### config.mk
export PLATFORM = asap7
export DESIGN_NAME = next_pc_unit
export DESIGN_NICKNAME = d
export VERILOG_FILES = /design/src/rtl/next_pc_unit_pkg.sv /design/src/rtl/next_pc_unit_mux.sv /design/src/rtl/next_pc_unit.sv
export SDC_FILE = /design/constraint.sdc
export NUM_CORES = 1
export LEC_CHECK = 0
export BUFFER_PORTS_ARGS = -buffer_cell BUFx4_ASAP7_75t_R
export CAP_MARGIN = 5
export CORE_AREA = 1.5 1.5 18.6 22.2
export CORNER = TC
export DETAILED_ROUTE_END_ITERATION = 12
export DIE_AREA = 0 0 20.1 23.7
export GPL_TIMING_DRIVEN = 0
export SLEW_MARGIN = 20
export SYNTH_ARGS = -nofsm -noshare
export SYNTH_HDL_FRONTEND = slang
export SYNTH_HIERARCHICAL = 1
export SYNTH_MINIMUM_KEEP_SIZE = 0
export SYNTH_SLANG_ARGS = --single-unit
export TNS_END_PERCENT = 1
### constraint.sdc
# times in ps, capacitances in fF
create_clock -name clk -period 1210 [get_ports clk]
set_input_delay 302.5 -clock clk [delete_from_list [all_inputs] [get_ports clk]]
set_output_delay 302.5 -clock clk [all_outputs]
set_load 5 [all_outputs]
### src/rtl/next_pc_unit_pkg.sv
// Shared MIPS PC-stage definitions: FSM state encoding, reset/trap vectors, jump target helper.
// Pure declarations; no logic, latency or flow control of its own.
package mips_pkg;

  typedef enum logic [1:0] {
    ST_RUN  = 2'd0,
    ST_HALT = 2'd1
  } state_t;

  localparam logic [31:0] RESET_PC_DEFAULT   = 32'h0000_0000;
  localparam logic [31:0] EXC_VECTOR_DEFAULT = 32'h0000_0080;

  // j/jal target keeps the 256 MB region of the delay-slot PC.
  function automatic logic [31:0] jump_addr(input logic [31:0] pc_plus4,
                                            input logic [25:0] instr_index);
    return {pc_plus4[31:28], instr_index, 2'b00};
  endfunction

endpackage

### src/rtl/next_pc_unit_mux.sv
// Next-PC priority select (jr > jump > taken branch > pc+4) with alignment flag.
// Purely combinational, zero latency; no flow control.
module next_pc_mux
  import mips_pkg::*;
(
  input  logic [31:0] pc_plus4,
  input  logic [31:0] branch_target,
  input  logic        branch,
  input  logic        zero,
  input  logic        jump,
  input  logic [25:0] instr_index,
  input  logic        jr,
  input  logic [31:0] rs_value,
  output logic [31:0] candidate,
  output logic        misaligned
);

  always_comb begin
    candidate = pc_plus4;
    if (jr)
      candidate = rs_value;
    else if (jump)
      candidate = jump_addr(pc_plus4, instr_index);
    else if (branch && zero)
      candidate = branch_target;
  end

  assign misaligned = (candidate[1:0] != 2'b00);

endmodule

### src/rtl/next_pc_unit.sv
// PC register with stall/halt FSM, misaligned-target trap (EPC capture) and retired counter.
// pc updates one edge after inputs; stall holds pc/counter, HALT freezes until reset.
module next_pc_unit
  import mips_pkg::*;
#(
  parameter logic [31:0] RESET_PC   = RESET_PC_DEFAULT,
  parameter logic [31:0] EXC_VECTOR = EXC_VECTOR_DEFAULT
) (
  input  logic        clk,
  input  logic        reset,
  input  logic [31:0] branch_target,
  input  logic        branch,
  input  logic        zero,
  input  logic        jump,
  input  logic [25:0] instr_index,
  input  logic        jr,
  input  logic [31:0] rs_value,
  input  logic        stall,
  input  logic        halt_req,
  output logic [31:0] pc,
  output logic [31:0] pc_plus4,
  output logic [31:0] epc,
  output logic        exc,
  output logic        halted,
  output logic [31:0] retired
);

  state_t      state;
  logic [31:0] candidate;
  logic        misaligned;

  assign pc_plus4 = pc + 32'd4;
  assign halted   = (state == ST_HALT);

  next_pc_mux u_mux (
    .pc_plus4      (pc_plus4),
    .branch_target (branch_target),
    .branch        (branch),
    .zero          (zero),
    .jump          (jump),
    .instr_index   (instr_index),
    .jr            (jr),
    .rs_value      (rs_value),
    .candidate     (candidate),
    .misaligned    (misaligned)
  );

  always_ff @(posedge clk) begin
    if (reset) begin
      state   <= ST_RUN;
      pc      <= RESET_PC;
      epc     <= 32'd0;
      exc     <= 1'b0;
      retired <= 32'd0;
    end else begin
      case (state)
        ST_RUN: begin
          exc <= 1'b0;
          if (halt_req) begin
            state <= ST_HALT;
          end else if (!stall) begin
            retired <= retired + 32'd1;
            if (misaligned) begin
              pc  <= EXC_VECTOR;
              epc <= pc;
              exc <= 1'b1;
            end else begin
              pc <= candidate;
            end
          end
        end
        ST_HALT: begin
          exc <= 1'b0;
        end
        // Unused encoding: recover to RUN without touching architectural state.
        default: begin
          state <= ST_RUN;
          exc   <= 1'b0;
        end
      endcase
    end
  end

endmodule

Word level (Yosys, flattened, before mapping) --
Cells that the tools add are included.
Cells by class: bitwise operators 4, reduce and logical (&&, ||, !) cells 7, equal/unequal tests 2, mux-type cells 7, $add $sub $neg 2
Operator list (count):
- 32-bit 2-to-1 mux | 4
- 32-bit by 1-bit adder with 32-bit output, second input constant | 1
- 32-bit by 3-bit adder with 32-bit output, second input constant | 1
- 1-bit inverter | 4
- 2-bit case mux with 2 select lines | 1
- 4-bit AND reduction | 1
- 4-bit OR reduction | 1
- 3-bit AND reduction | 1
- 2-bit by 1-bit == test with 1-bit output, second input constant | 1
- 2-bit zero test | 1
- 2-bit 2-to-1 mux | 1
- 2-bit != test, second input constant | 1
- 2-bit AND reduction | 1
- 2-bit nonzero test | 1
- 1-bit logical AND | 1
- 1-bit 2-to-1 mux | 1
Word-level totals: output and inout bits 130, word-level logic and storage cells 27, register bits after elaboration 99

Depth between registers and ports, before layout --
depth after elaboration 6, gate-level depth with buffers 10, depth with buffers taken out 10

Cells and area by module --
The synthesis kept the hierarchy.
By module, submodules not included:
- next_pc_unit | cells each 599, instances 1, area an instance 72.579 um2, sequential area each 28.577 um2
- next_pc_mux | cells each 122, instances 1, area an instance 13.574 um2, sequential area each 0.000 um2

Least setup slack after synthesis --
No wires, ideal clock.
path type reg-to-output, from reg pc[2], to out pc_plus4[15], cell stages (with the launch flop) 6, data arrival time 321.7 ps, setup slack 585.8 ps, cell sequence DFFHQNx1 -> OR5x1 -> OR5x1 -> OR3x1 -> OR3x1 -> XNOR2x1
Between the ends: longest elaborated chain between the ends 1
Ends and longest elaborated chain:
- start, declared | RTL line next_pc_unit.sv:20 | output logic [31:0] pc,
- start signal, assigned | RTL line next_pc_unit.sv:68 | pc <= candidate;
- 32-bit by 3-bit adder with 32-bit output | RTL line next_pc_unit.sv:32 | assign pc_plus4 = pc + 32'd4;
- end, declared | RTL line next_pc_unit.sv:21 | output logic [31:0] pc_plus4,
No other way between the ends.

Worst setup path after layout --
Same ends and word-level chain as after synthesis.

==> metrics.txt <==
fraction of registers with async set/reset=0; GRT overflow=0; DPL Wire Length=2418 um; Detail Route M3 WL=1372 um; Starting Density=0.2460; setup TNS=0 ps; drt total wl=2977 um; root buffer cell=BUFx4; port bufs=226; CTS tree=built; CP required=908 ps; DR WL/cell=2.670 um; Num CTS Buffers=9; Power, Total=0.0002106 W; drt initial violations=187; gr usage total=0.07372; PostCTS Resize Cnt=0; part of the power in registers=0.476; mean post-synth cell area=0.1195 um2; later-pin clock latency in the skew report=70 ps; # rows=76; CTS max path bufs=2; Clock power frac=0.287; mapped cell area=86.15 um2; die width=20.10 um; Internal=0.0001497 W; Worst VDD drop=0.6127 mV; GPL Wtd Cong=0.5421; commonest non-fill, non-tap cell in the layout=BUFx4; wire length on M2=1101 um; headroom to the max-slew limit=0.7975; Core ar.=350.2 um2; Clock H-tree levels=3; number of max-cap violations=0; final setup vio count=0; first-pass GRT wire length=4306 um; post-synthesis cell count=721; Hold WC Path Type=register to register; Final period util=0.5989; PwrDens=1822 nW/um2; via-per-instance ratio=6.831; Area Growth Syn to Fin=34.12%; largest net degree at the start of global routing=17; Post-CTS Setup Bufs=0; Leak=126.8 nW; fmax=1380 MHz; ys flop type=DFFHQNx1; outcome=completed; crit path DAT=422 ps; Worst Skew=6.571 ps; number of top-level pins=228; Netlist cell types=30; crit path launch type=register; final hold vios=0; Clock Sinks=98; fin nets=1,056; die height=23.70 um; Seq/Total Area, Yosys=0.3317; synth warn=33; register clock-pin slew on the reported worst setup and hold paths=32 ps; Synth Net Count=819; Hold Buf Count CTS=0; switching part of the total=0.2885; die area=476.4 um2; DRC Markers=0; Worst Max-Slew Pin Slew=64.81 ps; routed vias=7,617; Psw=0.00006074 W; Slew Viols, Final=0; DR pass1 iterations=4; crit path max fanout=6; Setup crit end kind=output port; minimum clock period=724.7 ps; WL M4=327 um; Routed Antenna Nets=0; most frequent cells in the layout=BUFx4, INVx1, DFFHQNx1; vias in the first global route=7,180; crit path kind=register to output port; Ant. Diodes=0; Seq cells post-synth=98; layout cell share with drive strength beyond 1=0.5067; RSZ-0062 raised after global routing=no; Logic pwr share=0.236
worst max-delay path, cell delays in order, from the launching register on:
cell and delay [ps]:
DFFHQNx1 75, OR5x1 66, OR5x1 64, OR3x1 45, OR3x1 40, XNOR2x1 27
BUFx4 34
final timing paths:
kind / from / to / slack, ps / cells after the start
max: pc[2] / pc_plus4[15] / 485 / 6
min: retired[31] / retired[31] / 68 / 2
max reg2reg: pc[2] / pc[15] / 759 / 10
min reg2reg: retired[31] / retired[31] / 68 / 2
power by group through the flow:
stage	Clock, W	Sequential [W]	Combinational, W
after floorplan	0	0.000104	0.0000303
after global placement	0	0.000105	0.0000502
after detailed placement	0	0.000105	0.0000502
after CTS	0.0000613	0.000100	0.0000503
after global routing	0.0000641	0.000100	0.0000521
final	0.0000605	0.000100	0.0000498
registers in the layout (all words and copies together) (netlist names):
name and flops:
pc 32, exc 1, state 1, retired 32, epc 32
cell families (layout without fill, tap and decap cells):
kind of cell,Yosys count,in the layout,synth area share
simple gates,213,213,0.2256
flops,98,98,0.3317
compound gates,225,225,0.2874
buf+inv,160,402,0.1083
xor+xnor,25,25,0.04705
per-stage QoR:
stage	worst slack, ps	utilization	instance area, um2	instances	hold WS, ps
final	485.3	0.3300	115.5	1115	68.31
after global routing	471.5	0.3300	115.5	1115	70.93
after floorplan	585.8	-	86.15	721	66.36
after detailed placement	564.7	0.3246	113.7	1099	69.02
after global placement	566.9	0.3246	113.7	1099	68.47
after CTS	482.9	0.3300	115.5	1115	68.83
Yosys cell counts (2+ instances only):
library cell,number,area [um2]
AND2x2,50,4.374
AND3x1,53,4.636
AO21x1,72,6.299
AO221x1,26,3.791
AO22x2,2,0.2916
AO31x2,2,0.4666
AOI21x1,4,0.4666
BUFx12f,2,0.5249
BUFx2,51,3.718
BUFx6f,4,0.5832
DFFHQNx1,98,28.58
INVx1,103,4.505
NAND2x1,9,0.7873
NOR2x1,10,0.8748
OA211x2,59,6.882
OA21x2,39,3.980
OAI21x1,19,2.216
OR2x2,13,1.137
OR3x1,43,3.762
OR4x1,19,1.939
OR5x1,12,1.400
XNOR2x1,3,0.5249
XNOR2x2,21,3.368
layout make-up:
| cell class | instances | area [um2] |
|---|---|---|
| fill | 1741 | 234.6 |
| multi-input combinational | 463 | 48.25 |
| sequential | 98 | 28.58 |
| timing repair buffer | 226 | 23.07 |
| buffer | 57 | 4.826 |
| inverter | 103 | 4.505 |
| tap | 152 | 4.432 |
| clock buffer | 12 | 1.502 |
| clock inverter | 4 | 0.3937 |
routing by layer:
metal  global-route usage  up-vias
M7                      0        -
M6                      0        0
M5                0.02715        2
M4                0.03696      151
M3                 0.1454      436
M2                 0.1515     4035
M1                      -     2993
Note: power is estimated with default switching activity, not from simulation.
